===== config.mk =====
export PLATFORM = ihp-sg13g2
export DESIGN_NAME = ahb3_mtimer
export DESIGN_NICKNAME = d
export VERILOG_FILES = /design/src/rtl/ahb3_mtimer_pkg.sv /design/src/rtl/ahb3_mtimer_ahb_if.sv /design/src/rtl/ahb3_mtimer.sv
export SDC_FILE = /design/constraint.sdc
export NUM_CORES = 1
export LEC_CHECK = 0
export BUFFER_PORTS_ARGS = -buffer_cell sg13g2_buf_2
export CAP_MARGIN = 15
export CORE_MARGIN = 30
export CORE_UTILIZATION = 60
export CTS_CLUSTER_DIAMETER = 100
export DETAILED_ROUTE_END_ITERATION = 8
export PLACE_DENSITY = 0.8
export SYNTH_ARGS = -nofsm -noshare
export SYNTH_HDL_FRONTEND = slang
export SYNTH_SLANG_ARGS = --single-unit

===== constraint.sdc =====
create_clock -name HCLK -period 4.25 [get_ports HCLK]
set_input_delay 0.2125 -clock HCLK [delete_from_list [all_inputs] [get_ports HCLK]]
set_output_delay 0.2125 -clock HCLK [all_outputs]
set_load 0.05 [all_outputs]

===== src/rtl/ahb3_mtimer_pkg.sv =====
// Shared constants and helpers for the AHB3-Lite machine timer.
// Register offsets are word indices, as decoded from HADDR[7:2].
// Build option: AHB3_MTIMER_PRESCALER_EN adds the PRESCALE register and prescaler.
package ahb3_mtimer_pkg;

    // Register word indices (byte offset >> 2)
    localparam logic [5:0] OFS_CONTROL  = 6'h00;  // 0x00
    localparam logic [5:0] OFS_PRESCALE = 6'h01;  // 0x04
    localparam logic [5:0] OFS_IPENDING = 6'h02;  // 0x08
    localparam logic [5:0] OFS_IENABLE  = 6'h03;  // 0x0C
    localparam logic [5:0] OFS_TIME_LO  = 6'h04;  // 0x10
    localparam logic [5:0] OFS_TIME_HI  = 6'h05;  // 0x14
    localparam logic [5:0] OFS_TIMECMP  = 6'h06;  // 0x18, two words per channel

    // HTRANS encodings
    localparam logic [1:0] HTRANS_IDLE   = 2'b00;
    localparam logic [1:0] HTRANS_BUSY   = 2'b01;
    localparam logic [1:0] HTRANS_NONSEQ = 2'b10;
    localparam logic [1:0] HTRANS_SEQ    = 2'b11;

    // HSIZE encodings
    localparam logic [2:0] HSIZE_BYTE = 3'b000;
    localparam logic [2:0] HSIZE_HALF = 3'b001;
    localparam logic [2:0] HSIZE_WORD = 3'b010;

    // Byte lanes touched by a transfer; any size above word acts as a word.
    function automatic logic [3:0] byte_enable(input logic [2:0] size, input logic [1:0] addr);
        logic [3:0] be;
        case (size)
            HSIZE_BYTE: be = 4'b0001 << addr;
            HSIZE_HALF: be = addr[1] ? 4'b1100 : 4'b0011;
            default:    be = 4'b1111;
        endcase
        return be;
    endfunction

    // Replace the enabled byte lanes of old_v with those of new_v.
    function automatic logic [31:0] merge_bytes(input logic [31:0] old_v,
                                                input logic [31:0] new_v,
                                                input logic [3:0]  be);
        logic [31:0] mask;
        mask = {{8{be[3]}}, {8{be[2]}}, {8{be[1]}}, {8{be[0]}}};
        return (old_v & ~mask) | (new_v & mask);
    endfunction

endpackage


===== src/rtl/ahb3_mtimer_ahb_if.sv =====
// AHB3-Lite slave front end: captures the address phase and presents the
// data-phase address, direction, byte enables and a valid flag.
// Handshake: an address phase is taken when i_hsel & i_hready & i_htrans[1];
// the following cycle is its data phase (o_dp_valid=1). This slave never
// stalls, so every accepted address phase completes in exactly one data cycle.
module ahb3_mtimer_ahb_if
    import ahb3_mtimer_pkg::*;
#(
    parameter int HADDR_SIZE = 16
) (
    input  logic                  i_clk,
    input  logic                  i_rst_n,
    input  logic                  i_hsel,
    input  logic [HADDR_SIZE-1:0] i_haddr,
    input  logic                  i_hwrite,
    input  logic [2:0]            i_hsize,
    input  logic [1:0]            i_htrans,
    input  logic                  i_hready,
    output logic                  o_dp_valid,
    output logic                  o_dp_write,
    output logic [HADDR_SIZE-1:0] o_dp_addr,
    output logic [3:0]            o_dp_be
);

    logic                  r_valid;
    logic                  r_write;
    logic [HADDR_SIZE-1:0] r_addr;
    logic [2:0]            r_size;
    logic                  w_accept;
    logic                  w_unused;

    // NONSEQ and SEQ both have bit 1 set; IDLE and BUSY never start a data phase.
    assign w_accept = i_hsel & i_hready & i_htrans[1];
    assign w_unused = i_htrans[0];

    // Latch address-phase controls; the valid flag lives for one data cycle.
    always_ff @(posedge i_clk or negedge i_rst_n) begin
        if (!i_rst_n) begin
            r_valid <= 1'b0;
            r_write <= 1'b0;
            r_addr  <= '0;
            r_size  <= HSIZE_BYTE;
        end else if (w_accept) begin
            r_valid <= 1'b1;
            r_write <= i_hwrite;
            r_addr  <= i_haddr;
            r_size  <= i_hsize;
        end else begin
            r_valid <= 1'b0;
        end
    end

    assign o_dp_valid = r_valid;
    assign o_dp_write = r_write;
    assign o_dp_addr  = r_addr;
    assign o_dp_be    = byte_enable(r_size, r_addr[1:0]);

endmodule


===== src/rtl/ahb3_mtimer.sv =====
// AHB3-Lite RISC-V style machine timer: 64-bit TIME counter, TIMERS 64-bit
// compare channels, registered pending bits and a level interrupt.
// Build option: AHB3_MTIMER_PRESCALER_EN adds PRESCALE/PCNT; without it TIME
// advances every cycle while enabled and offset 0x04 reads zero.
module ahb3_mtimer
    import ahb3_mtimer_pkg::*;
#(
    parameter int TIMERS     = 3,
    parameter int HADDR_SIZE = 16,
    parameter int HDATA_SIZE = 32
) (
    input  logic                  HRESETn,
    input  logic                  HCLK,
    input  logic                  HSEL,
    input  logic [HADDR_SIZE-1:0] HADDR,
    input  logic [HDATA_SIZE-1:0] HWDATA,
    output logic [HDATA_SIZE-1:0] HRDATA,
    input  logic                  HWRITE,
    input  logic [2:0]            HSIZE,
    input  logic [2:0]            HBURST,
    input  logic [3:0]            HPROT,
    input  logic [1:0]            HTRANS,
    input  logic                  HMASTLOCK,
    input  logic                  HREADY,
    output logic                  HREADYOUT,
    output logic                  HRESP,
    output logic                  tint
);

    logic                  w_dp_valid;
    logic                  w_dp_write;
    logic [HADDR_SIZE-1:0] w_dp_addr;
    logic [3:0]            w_dp_be;
    logic [5:0]            w_idx;
    logic                  w_wr;
    logic                  w_wr_ctrl;
    logic                  w_tick;
    logic [31:0]           w_ctrl_new;
    logic [31:0]           w_ien_new;
    logic [31:0]           w_rdata;
    logic [TIMERS-1:0]     w_ipend_next;
    logic                  w_unused;

    logic                  r_en;
    logic [TIMERS-1:0]     r_ienable;
    logic [TIMERS-1:0]     r_ipend;
    logic                  r_tint;
    logic [63:0]           r_time;
    logic [63:0]           r_timecmp [TIMERS];

    ahb3_mtimer_ahb_if #(
        .HADDR_SIZE (HADDR_SIZE)
    ) u_ahb_if (
        .i_clk      (HCLK),
        .i_rst_n    (HRESETn),
        .i_hsel     (HSEL),
        .i_haddr    (HADDR),
        .i_hwrite   (HWRITE),
        .i_hsize    (HSIZE),
        .i_htrans   (HTRANS),
        .i_hready   (HREADY),
        .o_dp_valid (w_dp_valid),
        .o_dp_write (w_dp_write),
        .o_dp_addr  (w_dp_addr),
        .o_dp_be    (w_dp_be)
    );

    assign w_idx      = w_dp_addr[7:2];
    assign w_wr       = w_dp_valid & w_dp_write;
    assign w_wr_ctrl  = w_wr && (w_idx == OFS_CONTROL);
    assign w_ctrl_new = merge_bytes({31'b0, r_en}, HWDATA, w_dp_be);
    assign w_ien_new  = merge_bytes({{(32-TIMERS){1'b0}}, r_ienable}, HWDATA, w_dp_be);
    assign w_unused   = ^{HBURST, HPROT, HMASTLOCK, w_dp_addr, w_ctrl_new[31:1], w_ien_new};

    assign HREADYOUT = 1'b1;
    assign HRESP     = 1'b0;
    assign HRDATA    = w_rdata;
    assign tint      = r_tint;

`ifdef AHB3_MTIMER_PRESCALER_EN
    logic        w_wr_presc;
    logic [31:0] r_prescale;
    logic [31:0] r_pcnt;

    assign w_wr_presc = w_wr && (w_idx == OFS_PRESCALE);
    assign w_tick     = r_en && (r_pcnt == r_prescale);

    // PRESCALE register and the prescaler count; any control or prescale write restarts the count.
    always_ff @(posedge HCLK or negedge HRESETn) begin
        if (!HRESETn) begin
            r_prescale <= '0;
            r_pcnt     <= '0;
        end else begin
            if (w_wr_presc)
                r_prescale <= merge_bytes(r_prescale, HWDATA, w_dp_be);
            if (!r_en || w_wr_ctrl || w_wr_presc || w_tick)
                r_pcnt <= '0;
            else
                r_pcnt <= r_pcnt + 32'd1;
        end
    end
`else
    assign w_tick = r_en;
`endif

    // CONTROL and IENABLE registers.
    always_ff @(posedge HCLK or negedge HRESETn) begin
        if (!HRESETn) begin
            r_en      <= 1'b0;
            r_ienable <= '0;
        end else begin
            if (w_wr_ctrl)
                r_en <= w_ctrl_new[0];
            if (w_wr && (w_idx == OFS_IENABLE))
                r_ienable <= w_ien_new[TIMERS-1:0];
        end
    end

    // TIME counter; a bus write to either half replaces the tick for that cycle, no carry.
    always_ff @(posedge HCLK or negedge HRESETn) begin
        if (!HRESETn) begin
            r_time <= '0;
        end else if (w_wr && (w_idx == OFS_TIME_LO)) begin
            r_time[31:0] <= merge_bytes(r_time[31:0], HWDATA, w_dp_be);
        end else if (w_wr && (w_idx == OFS_TIME_HI)) begin
            r_time[63:32] <= merge_bytes(r_time[63:32], HWDATA, w_dp_be);
        end else if (w_tick) begin
            r_time <= r_time + 64'd1;
        end
    end

    // TIMECMP registers, reset to all ones so nothing fires out of reset.
    always_ff @(posedge HCLK or negedge HRESETn) begin
        if (!HRESETn) begin
            for (int n = 0; n < TIMERS; n++)
                r_timecmp[n] <= '1;
        end else begin
            for (int n = 0; n < TIMERS; n++) begin
                if (w_wr && (w_idx == 6'(OFS_TIMECMP + 6'(2 * n))))
                    r_timecmp[n][31:0] <= merge_bytes(r_timecmp[n][31:0], HWDATA, w_dp_be);
                if (w_wr && (w_idx == 6'(OFS_TIMECMP + 6'(2 * n + 1))))
                    r_timecmp[n][63:32] <= merge_bytes(r_timecmp[n][63:32], HWDATA, w_dp_be);
            end
        end
    end

    // Unsigned 64-bit comparison per channel.
    always_comb begin
        w_ipend_next = '0;
        for (int n = 0; n < TIMERS; n++)
            w_ipend_next[n] = (r_time >= r_timecmp[n]);
    end

    // Pending bits and interrupt are registered together.
    always_ff @(posedge HCLK or negedge HRESETn) begin
        if (!HRESETn) begin
            r_ipend <= '0;
            r_tint  <= 1'b0;
        end else begin
            r_ipend <= w_ipend_next;
            r_tint  <= |(w_ipend_next & r_ienable);
        end
    end

    // Read mux from the latched data-phase address; unmapped or idle reads zero.
    always_comb begin
        w_rdata = '0;
        if (w_dp_valid) begin
            case (w_idx)
                OFS_CONTROL:  w_rdata[0] = r_en;
`ifdef AHB3_MTIMER_PRESCALER_EN
                OFS_PRESCALE: w_rdata = r_prescale;
`else
                OFS_PRESCALE: w_rdata = '0;
`endif
                OFS_IPENDING: w_rdata[TIMERS-1:0] = r_ipend;
                OFS_IENABLE:  w_rdata[TIMERS-1:0] = r_ienable;
                OFS_TIME_LO:  w_rdata = r_time[31:0];
                OFS_TIME_HI:  w_rdata = r_time[63:32];
                default: begin
                    for (int n = 0; n < TIMERS; n++) begin
                        if (w_idx == 6'(OFS_TIMECMP + 6'(2 * n)))
                            w_rdata = r_timecmp[n][31:0];
                        if (w_idx == 6'(OFS_TIMECMP + 6'(2 * n + 1)))
                            w_rdata = r_timecmp[n][63:32];
                    end
                end
            endcase
        end
    end

endmodule


===== ihp-sg13g2_excerpts/config.mk =====
# Excerpt of ihp-sg13g2/config.mk
# The design's config.mk overrides what is set with ?=.
export DONT_USE_CELLS += \
sg13g2_lgcp_1 \
sg13g2_sighold \
sg13g2_slgcp_1 \
sg13g2_dfrbp_2
export IO_PLACER_V ?= Metal2
export IO_PLACER_H ?= Metal3
export CORE_MARGIN ?= 17.5
export PLACE_DENSITY ?= 0.65
export MIN_ROUTING_LAYER    ?= Metal2
export MAX_ROUTING_LAYER    ?= Metal5

===== ihp-sg13g2_excerpts/tech.lef =====
# Excerpt of ihp-sg13g2/lef/sg13g2_tech.lef
LAYER Metal2
  TYPE ROUTING ;
  DIRECTION VERTICAL ;
  PITCH 0.48 ;
  WIDTH 0.20 ;
END Metal2
LAYER Metal3
  TYPE ROUTING ;
  DIRECTION HORIZONTAL ;
  PITCH 0.42 ;
  WIDTH 0.20 ;
END Metal3
LAYER Metal4
  TYPE ROUTING ;
  DIRECTION VERTICAL ;
  PITCH 0.48 ;
  WIDTH 0.20 ;
END Metal4
LAYER Metal5
  TYPE ROUTING ;
  DIRECTION HORIZONTAL ;
  PITCH 0.42 ;
  WIDTH 0.20 ;
END Metal5
# Excerpt of ihp-sg13g2/lef/sg13g2_stdcell.lef
SITE CoreSite
  CLASS CORE ;
  SIZE 0.48 BY 3.78 ;
END CoreSite

===== ihp-sg13g2_excerpts/setRC.tcl =====
# Excerpt of ihp-sg13g2/setRC.tcl
# Resistance in kohm and capacitance in pF, per um of wire. Final timing uses extracted values instead.
set_layer_rc -layer Metal2 -resistance 2.53519E-03 -capacitance 1.69121E-04
set_layer_rc -layer Metal3 -resistance 1.54329E-03 -capacitance 1.82832E-04
set_layer_rc -layer Metal4 -resistance 6.31424E-04 -capacitance 1.66454E-04
set_layer_rc -layer Metal5 -resistance 6.84051E-04 -capacitance 8.57431E-05
set_wire_rc -signal -resistance 2.07259E-03 -capacitance 1.73072E-04
set_wire_rc -clock -resistance 2.48603E-03 -capacitance 1.44812E-04

===== ihp-sg13g2_excerpts/cells.lib =====
/* An excerpt, not the whole library; the values are those that the flow read. It holds, for a
   selection of cell families, the type with the most total area after synthesis of the first run.
   Some cells of the worst setup path after layout of the first run are included. Delay tables are
   given for some arcs of that path, cut to the rows and columns near its slews and loads. Where
   several tables fit an arc's edges, the slowest sets its delay; tables that set no delay on this
   path are left out. Everything else is left out. */
/* ihp-sg13g2/lib/sg13g2_stdcell_typ_1p20V_25C.lib */
library (sg13g2_stdcell_typ_1p20V_25C) {
  delay_model : table_lookup;
  capacitive_load_unit (1,pf);
  leakage_power_unit : "1pW";
  time_unit : "1ns";
  voltage_unit : "1V";
  nom_temperature : 25;
  nom_voltage : 1.2;
  operating_conditions (sg13g2_stdcell_typ_1p20V_25C) {
    process : 1;
    temperature : 25;
    voltage : 1.2;
  }
  lu_table_template (TIMING_DELAY_7x7ds1) {
    variable_1 : input_net_transition;
    variable_2 : total_output_net_capacitance;
  }
  cell (sg13g2_a221oi_1) {
    area : 14.5152;
    pin (Y) {
      direction : "output";
      function : "!((A1*A2)+(B1*B2)+C1)";
      timing () {
        related_pin : "C1";
        timing_sense : negative_unate;
        timing_type : combinational;
        when : "(!A1 * !A2 * B1 * !B2)";
        cell_fall (TIMING_DELAY_7x7ds1) {
          index_1 ("0.0186, 0.0966");
          index_2 ("0.001, 0.0234");
          values ( \
            "0.0251661, 0.0766591", \
            "0.0502462, 0.123242" \
          );
        }
      }
    }
    pin (A1) {
      direction : "input";
      capacitance : 0.00296655;
    }
    pin (A2) {
      direction : "input";
      capacitance : 0.00300247;
    }
    pin (B1) {
      direction : "input";
      capacitance : 0.00292453;
    }
    pin (B2) {
      direction : "input";
      capacitance : 0.00302059;
    }
    pin (C1) {
      direction : "input";
      capacitance : 0.0028559;
    }
  }
  cell (sg13g2_buf_1) {
    area : 7.2576;
    cell_leakage_power : 110.317;
    pin (X) {
      direction : "output";
      function : "A";
    }
    pin (A) {
      direction : "input";
      capacitance : 0.00226339;
    }
  }
  cell (sg13g2_dfrbpq_1) {
    area : 48.9888;
    cell_leakage_power : 510.516;
    pin (Q) {
      direction : "output";
      function : "IQ";
      timing () {
        related_pin : "CLK";
        timing_sense : non_unate;
        timing_type : rising_edge;
        cell_fall (TIMING_DELAY_7x7ds1) {
          index_1 ("0.0186, 0.0966");
          index_2 ("0.001, 0.0234");
          values ( \
            "0.154285, 0.209118", \
            "0.191894, 0.246853" \
          );
        }
      }
    }
    pin (CLK) {
      direction : "input";
      capacitance : 0.00276968;
    }
    pin (D) {
      direction : "input";
      capacitance : 0.00141962;
    }
    pin (RESET_B) {
      direction : "input";
      capacitance : 0.00508666;
    }
    ff (IQ,IQN) {
      clear : "RESET_B'";
      clocked_on : "CLK";
      next_state : "D";
    }
  }
  cell (sg13g2_nand2_1) {
    area : 7.2576;
    cell_leakage_power : 81.2456;
    pin (Y) {
      direction : "output";
      function : "!(A*B)";
    }
    pin (A) {
      direction : "input";
      capacitance : 0.00288593;
    }
    pin (B) {
      direction : "input";
      capacitance : 0.00297812;
    }
  }
  cell (sg13g2_nand2b_1) {
    area : 9.072;
    pin (Y) {
      direction : "output";
      function : "!(!A_N*B)";
      timing () {
        related_pin : "B";
        timing_sense : negative_unate;
        timing_type : combinational;
        cell_fall (TIMING_DELAY_7x7ds1) {
          index_1 ("0.0966, 0.174, 0.3294");
          index_2 ("0.001, 0.0234");
          values ( \
            "0.0611691, 0.167966", \
            "0.0754259, 0.198831", \
            "0.0940075, 0.24977" \
          );
        }
      }
    }
    pin (A_N) {
      direction : "input";
      capacitance : 0.00224218;
    }
    pin (B) {
      direction : "input";
      capacitance : 0.00302537;
    }
  }
  cell (sg13g2_nor2b_1) {
    area : 9.072;
    pin (Y) {
      direction : "output";
      function : "!(A+!B_N)";
      timing () {
        related_pin : "B_N";
        timing_sense : positive_unate;
        timing_type : combinational;
        cell_rise (TIMING_DELAY_7x7ds1) {
          index_1 ("0.0186, 0.0966, 0.174");
          index_2 ("0.039, 0.0648");
          values ( \
            "0.292994, 0.441362", \
            "0.327056, 0.475574", \
            "0.348764, 0.49739" \
          );
        }
      }
    }
    pin (A) {
      direction : "input";
      capacitance : 0.00292348;
    }
    pin (B_N) {
      direction : "input";
      capacitance : 0.00226593;
    }
  }
  cell (sg13g2_o21ai_1) {
    area : 9.072;
    cell_leakage_power : 126.64;
    pin (Y) {
      direction : "output";
      function : "!((A1+A2)*B1)";
      timing () {
        related_pin : "B1";
        timing_sense : negative_unate;
        timing_type : combinational;
        when : "(!A1 * A2)";
        cell_rise (TIMING_DELAY_7x7ds1) {
          index_1 ("0.0186, 0.0966");
          index_2 ("0.001, 0.0234, 0.039");
          values ( \
            "0.0262113, 0.103863, 0.156151", \
            "0.049992, 0.147256, 0.200681" \
          );
        }
      }
    }
    pin (A1) {
      direction : "input";
      capacitance : 0.00337155;
    }
    pin (A2) {
      direction : "input";
      capacitance : 0.0033406;
    }
    pin (B1) {
      direction : "input";
      capacitance : 0.00320963;
    }
  }
  cell (sg13g2_or2_1) {
    area : 9.072;
    pin (X) {
      direction : "output";
      function : "(A+B)";
      timing () {
        related_pin : "A";
        timing_sense : positive_unate;
        timing_type : combinational;
        cell_rise (TIMING_DELAY_7x7ds1) {
          index_1 ("0.0186, 0.0966, 0.174");
          index_2 ("0.001, 0.0234");
          values ( \
            "0.0563667, 0.122341", \
            "0.0935304, 0.160028", \
            "0.117497, 0.184864" \
          );
        }
      }
    }
    pin (A) {
      direction : "input";
      capacitance : 0.00246875;
    }
    pin (B) {
      direction : "input";
      capacitance : 0.00229712;
    }
  }
}

# == Cells and area after synthesis of the first run, for the excerpt's cell types ==
# synth_cell_usage
cell,count,total_area_um2
dfrbpq_1,277,13569.9
o21ai_1,458,4155.0
buf_1,349,2532.9
nand2_1,312,2264.4
nand2b_1,93,843.7
a221oi_1,54,783.8
or2_1,49,444.5
nor2b_1,10,90.7
types not in the excerpt (32),1140,11442.2
total,2742,36127.1

# == Slew, load and delay along the final worst setup path of the first run ==
# With extracted wires. A load is pins plus wire; the timer also models wire resistance, so a delay can differ from the table's value at that load.
# layout_path_start
kind,register to output
launch_clock_arrival_ns,0.3171
# layout_arcs
cell,arc,edge_in_out,input_wire_delay_ns,input_slew_ns,load_cap_pF,arc_delay_ns,t_out_ns
dfrbpq_1,CLK to Q,rise to fall,0.0000,0.0264,0.0168,0.1965,0.5136
buf_1,A to X,fall to fall,0.0002,0.0593,0.0339,0.1488,0.6626
buf_1,A to X,fall to fall,0.0006,0.1104,0.0746,0.2575,0.9206
nor2_1,B to Y,fall to rise,0.0002,0.2344,0.0129,0.1739,1.0947
nor2b_1,B_N to Y,rise to rise,0.0001,0.1532,0.0497,0.4038,1.4986
buf_1,A to X,rise to rise,0.0014,0.4210,0.0421,0.2674,1.7674
buf_1,A to X,rise to rise,0.0017,0.1780,0.0255,0.1773,1.9464
nand2b_1,B to Y,rise to fall,0.0002,0.1108,0.0042,0.0795,2.0261
o21ai_1,B1 to Y,fall to rise,0.0000,0.0470,0.0030,0.0425,2.0687
or2_1,A to X,rise to rise,0.0000,0.0920,0.0110,0.1210,2.1897
a221oi_1,C1 to Y,rise to fall,0.0002,0.0547,0.0184,0.0843,2.2742
nor2_1,B to Y,fall to rise,0.0006,0.2327,0.0033,0.0954,2.3702
buf_2,A to X,rise to rise,0.0000,0.0798,0.0532,0.1647,2.5350
# layout_path_end
arrival_ns,2.5359
t_required_ns,4.0375
slack_ns,1.5016

==> results.toml, run 1 <==
[status]
status = "finished clean"

[sta]
timing.fmax_ghz = 0.3638
slew_headroom_pct = 72.28
post-route-min-period_ns = 2.748
finalSetupViolCount = 0
hold_viol_final = 0
slew_violations = 0
finClkSkew_ns = 0.01392
tns_ns = 0
rsz0062_at_grt = "false"
drv_fanout = 0
worst_slew_pin_slew_ns = 0.6951
fin_crit_sh_pct = 64.67

[worst_setup_path]
end_kind = "primary output"
worstPathMaxFanout = 8
max_stage_delay_ns = 0.40
crit_chain = "buf_1 > buf_1 > nor2_1 > nor2b_1 > buf_1 > buf_1 > nand2b_1 > o21ai_1 > or2_1 > a221oi_1 > nor2_1 > buf_2"
slowest_stage = "nor2b_1"
crit_path_frequent_cell = "buf_1"
reg2reg_slack_ns = 1.53
r2r.worst_path.cells = 9
crit_family = "buffers and inverters"
worstPathArrival_ns = 2.54
path_depth = 12
start_kind = "flop"
crit_type = "reg -> out"
crit_buf_inv = 5
crit_required_ns = 4.04

[route]
wirelength_um = 93920
routedWlPerCell_um = 34.53
drtIter0Drc = 1882
drtPass1Iterations = 5
viasPerCell = 7.450
ant_nets = 0
dr_total_vias = 20260
drc = 0

[finish]
diodes = 0
area_growth_pct = 3.545
drive_above_1_share_pct = 5.441
num-nets-final = 2781

[logic_synthesis]
synthesis.area_um2 = 36130
avgSynthCellArea_um2 = 13.18
ys_ff_latch = 277
yosysWarnings = 1
synth_top_area_share_pct = 37.56
yosysUniqueCellTypes = 40
synth_top_area_cell = "dfrbpq_1"
yosysMostFrequentCell = "o21ai_1"
ys_seq_area_share_pct = 37.56
syn-num-nets = 2808
synthTopCellsByArea = "dfrbpq_1 (38%), o21ai_1 (12%), buf_1 (7.0%), nand2_1 (6.3%), nor2_1 (5.5%)"
synthTopCellsByCount = "o21ai_1 (458), buf_1 (349), nand2_1 (312), dfrbpq_1 (277), nor2_1 (273)"
ys.flop_type = "dfrbpq_1"
synthCells = 2742

[clock_network]
root_buffer = "buf_8"
cts_tree = "done"
clk_pin_slew_ns = 0.03
cts_buffers = 44
htree_levels = 3
clock-sinks = 277
cts_resized = 0
clockBufferDepth = 3
cts_setup_buffers = 0
clkLatencyLatePin_ns = 0.32
cts_hold_buf = 0

[global_routing]
grtUsageTotal_pct = 12.70
grt_max_degree = 9
first_global_vias = 18740
overflow = 0
grt_antenna_before_repair = 0
grt_pass1_wl_um = 138200

[floorplan]
io_pins = 101
dieHeight_um = 305.4
taps = 0
rows = 64
initial_core_util_pct = 61.01
core_area_um2 = 59220
dieArea_um2 = 93260
die_x_um = 305.4

[run]
drv_cap = 0

[power]
vdd_drop_max_mv = 3.083
powerDensity_nw_per_um2 = 207.4
p_total_mw = 7.757
p_leak_nw = 1600

[place]
dp_hpwl_um = 72540
portBuffers = 81
place_congestion = 0.5508

[worst_hold_path]
hold_path_depth = 2
min_path_type = "in -> reg"
[registers in the layout, summed over array words and instances, names as in the netlist]
register and cells:
r_en 1, r_ienable 3, r_ipend 3, r_time 64, r_timecmp 192, tint 1, u_ahb_if.o_dp_addr 8, u_ahb_if.o_dp_valid 1
u_ahb_if.o_dp_write 1, u_ahb_if.r_size 3
[final cells by class]
| cell class | instances | area, um^2 |
|---|---|---|
| clock buffer | 49 | 2027 |
| clock inverter | 2 | 12.70 |
| fill | 3094 | 21810 |
| inverter | 66 | 359.3 |
| multi-input combinational | 1968 | 18700 |
| sequential | 277 | 13570 |
| tie | 2 | 14.52 |
| timing repair buffer | 356 | 2731 |
[through the flow]
step / hold slack [ns] / setup WS [ns] / instances / utilization [%] / area (um^2)
2_1_floorplan: 0.2712 / 2.470 / 2742 / - / 36130
3_3_place_gp: 0.2976 / 1.803 / 2669 / 59.73 / 35370
3_5_place_dp: 0.3063 / 1.767 / 2669 / 59.73 / 35370
4_1_cts: 0.02103 / 1.543 / 2720 / 63.17 / 37410
5_1_grt: 0.008822 / 1.281 / 2720 / 63.17 / 37410
6_report: 0.05284 / 1.502 / 2720 / 63.17 / 37410
[routing by layer]
metal	part of all wire [%]	wire (um)	global-route usage, %
Metal5	0.39	363	0.08432
Metal4	11	10590	1.990
Metal3	45	41920	20.33
Metal2	44	41050	29.51
[cell usage in the layout (no fill, tap or decap), types with 2 or more instances in the layout]
cell      count
dfrbpq_1    277
nand3b_1     22
xor2_1       45
mux2_1       32
nand4_1      41
nand2b_1     93
and2_1       53
nor2_2        2
xnor2_1      48
nand2_2       2
nor3_2        3
a21oi_2       2
or2_1        49
a21oi_1     136
nor4_2        3
buf_2        81
o21ai_1     458
nor3_1       71
buf_1       275
nor4_1       38
or4_1        10
and3_2        4
buf_8         9
and3_1       13
a221oi_1     54
a22oi_1      80
buf_16       40
and4_1       14
nor2b_1      10
nor2_1      273
nand3_1      58
or3_1         6
nand2_1     312
a21o_1       34
inv_1        67
[logic make-up (layout without fill, tap and decap cells)]
| group | after synthesis | in the layout | synth area share, % |
|---|---|---|---|
| compound gates | 764 | 764 | 20.76 |
| flops | 277 | 277 | 37.56 |
| xor+xnor | 93 | 93 | 3.737 |
| other cells | 2 | 2 | 0.04018 |
| buf+inv | 495 | 473 | 10.65 |
| mux | 33 | 33 | 1.713 |
| simple gates | 1078 | 1078 | 25.53 |
[final timing paths]
path,start,end
max,u_ahb_if.o_dp_addr[3]$_DFFE_PN0P_,HRDATA[13]
max reg2reg,u_ahb_if.o_dp_addr[5]$_DFFE_PN0P_,r_time[1]$_DFFE_PN0P_
min reg2reg,r_timecmp[128]$_DFFE_PN1P_,r_timecmp[128]$_DFFE_PN1P_
min in group asynchronous,HRESETn,r_timecmp[89]$_DFFE_PN1P_
max in group asynchronous,HRESETn,r_timecmp[133]$_DFFE_PN1P_
min,HWDATA[2],r_timecmp[130]$_DFFE_PN1P_
[power breakdown]
part | internal (mW) | switching [mW] | total (mW)
Combinational | 0.508 | 0.882 | 1.39
Sequential | 3.71 | 0.327 | 4.04
Clock | 1.52 | 0.808 | 2.33
Note: power is estimated with default switching activity, not from simulation.
==> inputs of run 2 (changes only) <==
Settings changed: CORE_UTILIZATION 60 to 57, PLACE_DENSITY 0.8 to 0.79.
Clock period 4.25 ns to 2.27 ns, I/O delays scaled along.
==> results.toml, run 2 (synthesis gave the netlist of run 1 again) <==
[finish]
drive_above_1_share_pct = 6.691
fin_util_pct = 60.97
final_area_um2 = 38260
largest_reg_flops = 192
fill_cells = 3355
diodes = 0
most-common-layout-cells = "o21ai_1 (458), nand2_1 (311), buf_1 (302)"
area_growth_pct = 5.891
layout_commonest_cell = "o21ai_1"
num-nets-final = 2856
top_register = "r_timecmp"

[clock_network]
cts_tree = "done"
clkLatencyLatePin_ns = 0.32
clk_pin_slew_ns = 0.02
cts_buffers = 44
htree_levels = 3
clock-sinks = 277
cts_setup_buffers = 0
root_buffer = "buf_8"
clockBufferDepth = 3

[sta]
timing.fmax_ghz = 0.4663
finalSetupViolCount = 0
post-route-min-period_ns = 2.144
finClkSkew_ns = 0.01484
hold_viol_final = 0
slew_violations = 0
drv_fanout = 0
layout_setup_ws_ns = 0.1257
rsz0062_at_grt = "true"
fin_crit_sh_pct = 94.46
worst_slew_pin_slew_ns = 0.5032
slew_headroom_pct = 79.93

[worst_setup_path]
start_kind = "flop"
crit_start = "u_ahb_if.o_dp_addr[5]$_DFFE_PN0P_"
max_stage_delay_ns = 0.33
crit_type = "reg -> out"
worstPathMaxFanout = 7
slowest_stage = "or4_1"
crit_chain = "buf_1 > or4_1 > nor2_1 > buf_4 > buf_1 > nand2b_1 > o21ai_1 > nor4_2 > nor2_1 > buf_2"
r2r-start = "r_time[28]$_DFFE_PN0P_"
worstPathArrival_ns = 2.03
crit_required_ns = 2.16
end_kind = "primary output"

[power]
powerDensity_nw_per_um2 = 380.6
p_leak_nw = 1769
vdd_drop_max_mv = 10.45

[route]
wl_metal4_um = 9350
viasPerCell = 7.363
wl_metal2_um = 41260
routed-wl-metal3_um = 43450
drc = 0
wirelength_um = 94610
drtPass1Iterations = 5
ant_nets = 0
routedWlPerCell_um = 33.85
dr_total_vias = 20580
drtIter0Drc = 2080

[floorplan]
dieHeight_um = 311.8
initial_core_util_pct = 57.58
die_x_um = 311.8
dieArea_um2 = 97200
taps = 0
io_pins = 101
core_area_um2 = 62750
rows = 66

[place]
portBuffers = 81
pre_cts_ws_ns = 0.2602
post_dp_cell_area_um2 = 35880
place_congestion = 0.5591
dp_hpwl_um = 73920

[global_routing]
grt_pass1_wl_um = 140100
grt_antenna_before_repair = 0
grtUsageTotal_pct = 12.26
overflow = 0
first_global_vias = 19100
grt_max_degree = 9

[worst_hold_path]
hold_path.startpoint = "HWDATA[13]"
min_path_type = "in -> reg"

[status]
status = "finished clean"

[run]
drv_cap = 0
==> run 2: changes by cell type in the layout (fill, tap and decap cells not counted), sizes merged <==
| cell | before | now |
|---|---|---|
| buf | 405 | 464 |
| dlygate4sd3 | 0 | 16 |
==> run 2: through the flow <==
step           std cells    TNS [ns]  total power [mW]  hold WS, ns
2_1_floorplan       2742           0             9.393       0.2105
3_3_place_gp        2728           0             9.988       0.2965
3_5_place_dp        2728           0             10.10       0.2994
4_1_cts             2794           0             14.42     0.003135
5_1_grt             2795  -0.0006404             14.99     0.006079
6_report            2795           0             14.56      0.04138
==> run 2: final timing paths <==
kind / cells after the start / slack [ns] / end
setup / recovery: 10 / 0.13 / HRDATA[21]
hold / removal: 2 / 0.04 / r_timecmp[77]$_DFFE_PN1P_
setup reg to reg: 10 / 0.17 / r_time[56]$_DFFE_PN0P_
hold reg to reg: 2 / 0.31 / r_timecmp[159]$_DFFE_PN1P_
max in group asynchronous: 5 / 1.32 / r_timecmp[111]$_DFFE_PN1P_
min in group asynchronous: 1 / 0.08 / r_timecmp[165]$_DFFE_PN1P_
==> run 2: where the power goes <==
| part | internal [mW] | total, mW | switching, mW |
|---|---|---|---|
| sequential | 6.95 | 7.55 | 0.605 |
| combinational | 1.01 | 2.66 | 1.65 |
| clock | 2.84 | 4.35 | 1.50 |
==> run 2: repair_timing <==
action,in CTS,in global routing
endpoints found under the hold margin,21,1
setup endpoints to repair,0,25
resized for setup,0,18
hold buffers,15,1
==> run 2: per-layer routing <==
metal	part of all wire (%)	GRT usage, %	vias to the layer above
Metal1	-	-	9552
Metal2	44	28.45	9652
Metal3	46	20.16	1318
Metal4	9.9	1.258	57
Metal5	0.59	0.08751	-
==> run 2: area by class of cell <==
class	instances	area (um^2)	share of cell area [%]
clock buffer	49	2027	5.297
clock inverter	2	12.70	0.03320
inverter	66	359.3	0.9390
multi-input combinational	1968	18750	49.00
sequential	277	13570	35.47
tie	2	14.52	0.03794
timing repair buffer	431	3529	9.224
==> run 2: worst max-delay path: cells and delay by family, from the launching register on <==
kind            cells  cell delay, ns
simple gates        5            0.75
buf+inv             4            0.70
flops               1            0.18
compound gates      1            0.08
==> inputs of run 3 (changes only) <==
Settings changed: SETUP_SLACK_MARGIN set to 0.5.
==> results.toml, run 3 (synthesis gave the netlist of run 1 again) <==
[finish]
num-nets-final = 2997
most-common-layout-cells = "o21ai_1 (458), buf_1 (327), nand2_1 (299)"
largest_reg_flops = 192
final_area_um2 = 41620
multi_input_area_um2 = 19350
top_register = "r_timecmp"
diodes = 0
layout_commonest_cell = "o21ai_1"
drive_above_1_share_pct = 15.37
fill_cells = 2974
seq_area_um2 = 13630
area_growth_pct = 15.19

[worst_setup_path]
worstPathMaxFanout = 5
start_kind = "flop"
end_kind = "flop"
crit_type = "reg -> reg"
crit_required_ns = 2.39
worstPathArrival_ns = 2.07

[place]
pre_cts_ws_ns = -0.01496
post_dp_cell_area_um2 = 35810
dp_hpwl_um = 73880
portBuffers = 81
place_congestion = 0.5386

[sta]
slew_headroom_pct = 82.60
fin_crit_sh_pct = 85.74
hold-worst-slack_ns = 0.04159
drv_fanout = 0
post-route-min-period_ns = 1.946
hold_viol_final = 0
rsz0062_at_grt = "true"
finalSetupViolCount = 0
timing.fmax_ghz = 0.5138
worst_slew_pin_slew_ns = 0.4362
layout_setup_ws_ns = 0.3237
finClkSkew_ns = 0.01145
slew_violations = 0

[floorplan]
die_x_um = 311.8
initial_core_util_pct = 57.58
rows = 66
dieHeight_um = 311.8
core_area_um2 = 62750
dieArea_um2 = 97200
io_pins = 101
taps = 0

[clock_network]
clk_pin_slew_ns = 0.03
htree_levels = 3
clockBufferDepth = 3
cts_buffers = 44
clock-sinks = 277
root_buffer = "buf_8"
cts_tree = "done"
clkLatencyLatePin_ns = 0.32

[global_routing]
first_global_vias = 19360
overflow = 0
grt_max_degree = 9
grt_antenna_before_repair = 0
grtUsageTotal_pct = 12.67
grt_pass1_wl_um = 144500

[route]
viasPerCell = 7.339
drtIter0Drc = 2048
dr_total_vias = 21540
drc = 0
drtPass1Iterations = 5
wirelength_um = 99710
routedWlPerCell_um = 33.97
ant_nets = 0

[power]
p_leak_nw = 1668
vdd_drop_max_mv = 8.158
powerDensity_nw_per_um2 = 361.2

[status]
status = "finished clean"

[worst_hold_path]
min_path_type = "in -> reg"

[run]
drv_cap = 0
-- run 3: changes by cell type in the layout (fill, tap and decap cells not counted), sizes merged --
cell / before / now
buf: 464 / 606
inv: 68 / 66
-- run 3: final cells by class --
cell class / count / share of cell area [%]
multi-input combinational: 1968 / 46.49
sequential: 277 / 32.75
timing repair buffer: 572 / 14.91
clock buffer: 50 / 4.926
inverter: 66 / 0.8806
tie: 2 / 0.03488
-- run 3: final timing paths --
path / start / slack [ns] / depth (start not counted) / endpoint
setup / recovery: r_timecmp[91]$_DFFE_PN1P_ / 0.32 / 9 / tint$_DFF_PN0_
min in group asynchronous: HRESETn / 0.27 / 2 / r_timecmp[185]$_DFFE_PN1P_
hold reg to reg: r_timecmp[114]$_DFFE_PN1P_ / 0.32 / 2 / r_timecmp[114]$_DFFE_PN1P_
hold / removal: HWDATA[14] / 0.04 / 2 / r_timecmp[174]$_DFFE_PN1P_
setup reg to reg: r_timecmp[91]$_DFFE_PN1P_ / 0.32 / 9 / tint$_DFF_PN0_
max in group asynchronous: HRESETn / 1.40 / 4 / r_timecmp[47]$_DFFE_PN1P_
-- run 3: worst max-delay path, cell delays in order, from the launching register on --
cell and delay (ns):
dfrbpq_1 0.25, a22oi_1 0.15, o21ai_1 0.08, a21o_1 0.14, a22oi_1 0.25, nand3_1 0.23, o21ai_1 0.18, a21oi_2 0.13
o21ai_1 0.12, nand4_1 0.23
-- run 3: per-stage QoR --
step / instances / setup TNS [ns] / utilization (%) / total power, mW
2_1_floorplan: 2742 / 0 / - / 9.395
3_3_place_gp: 2727 / 0 / 57.08 / 9.978
3_5_place_dp: 2727 / -0.01496 / 57.08 / 10.10
4_1_cts: 2853 / 0 / 63.80 / 14.69
5_1_grt: 2935 / 0 / 66.33 / 15.46
6_report: 2935 / 0 / 66.33 / 15.03
-- run 3: routing by layer --
layer   wire length [um]  vias to the layer above  part of all wire, %  track usage [%]
Metal1                 -                     9846                    -                -
Metal2             44050                    10020                   44            30.56
Metal3             43480                     1620                   44            19.85
Metal4             11550                       57                   12            1.219
Metal5               635                        -                 0.64           0.2030
-- run 3: power breakdown --
part	switching [mW]	internal [mW]
combinational	1.79	1.25
clock	1.54	2.87
sequential	0.606	6.98
-- run 3: repair_timing --
| action | CTS | global route |
|---|---|---|
| pin swaps | 59 | 81 |
| setup buffers | 60 | 82 |
| hold buffers | 16 | 0 |
| endpoints found under the hold margin | 26 | 0 |
| resized for setup | 266 | 169 |
| setup endpoints to repair | 180 | 114 |
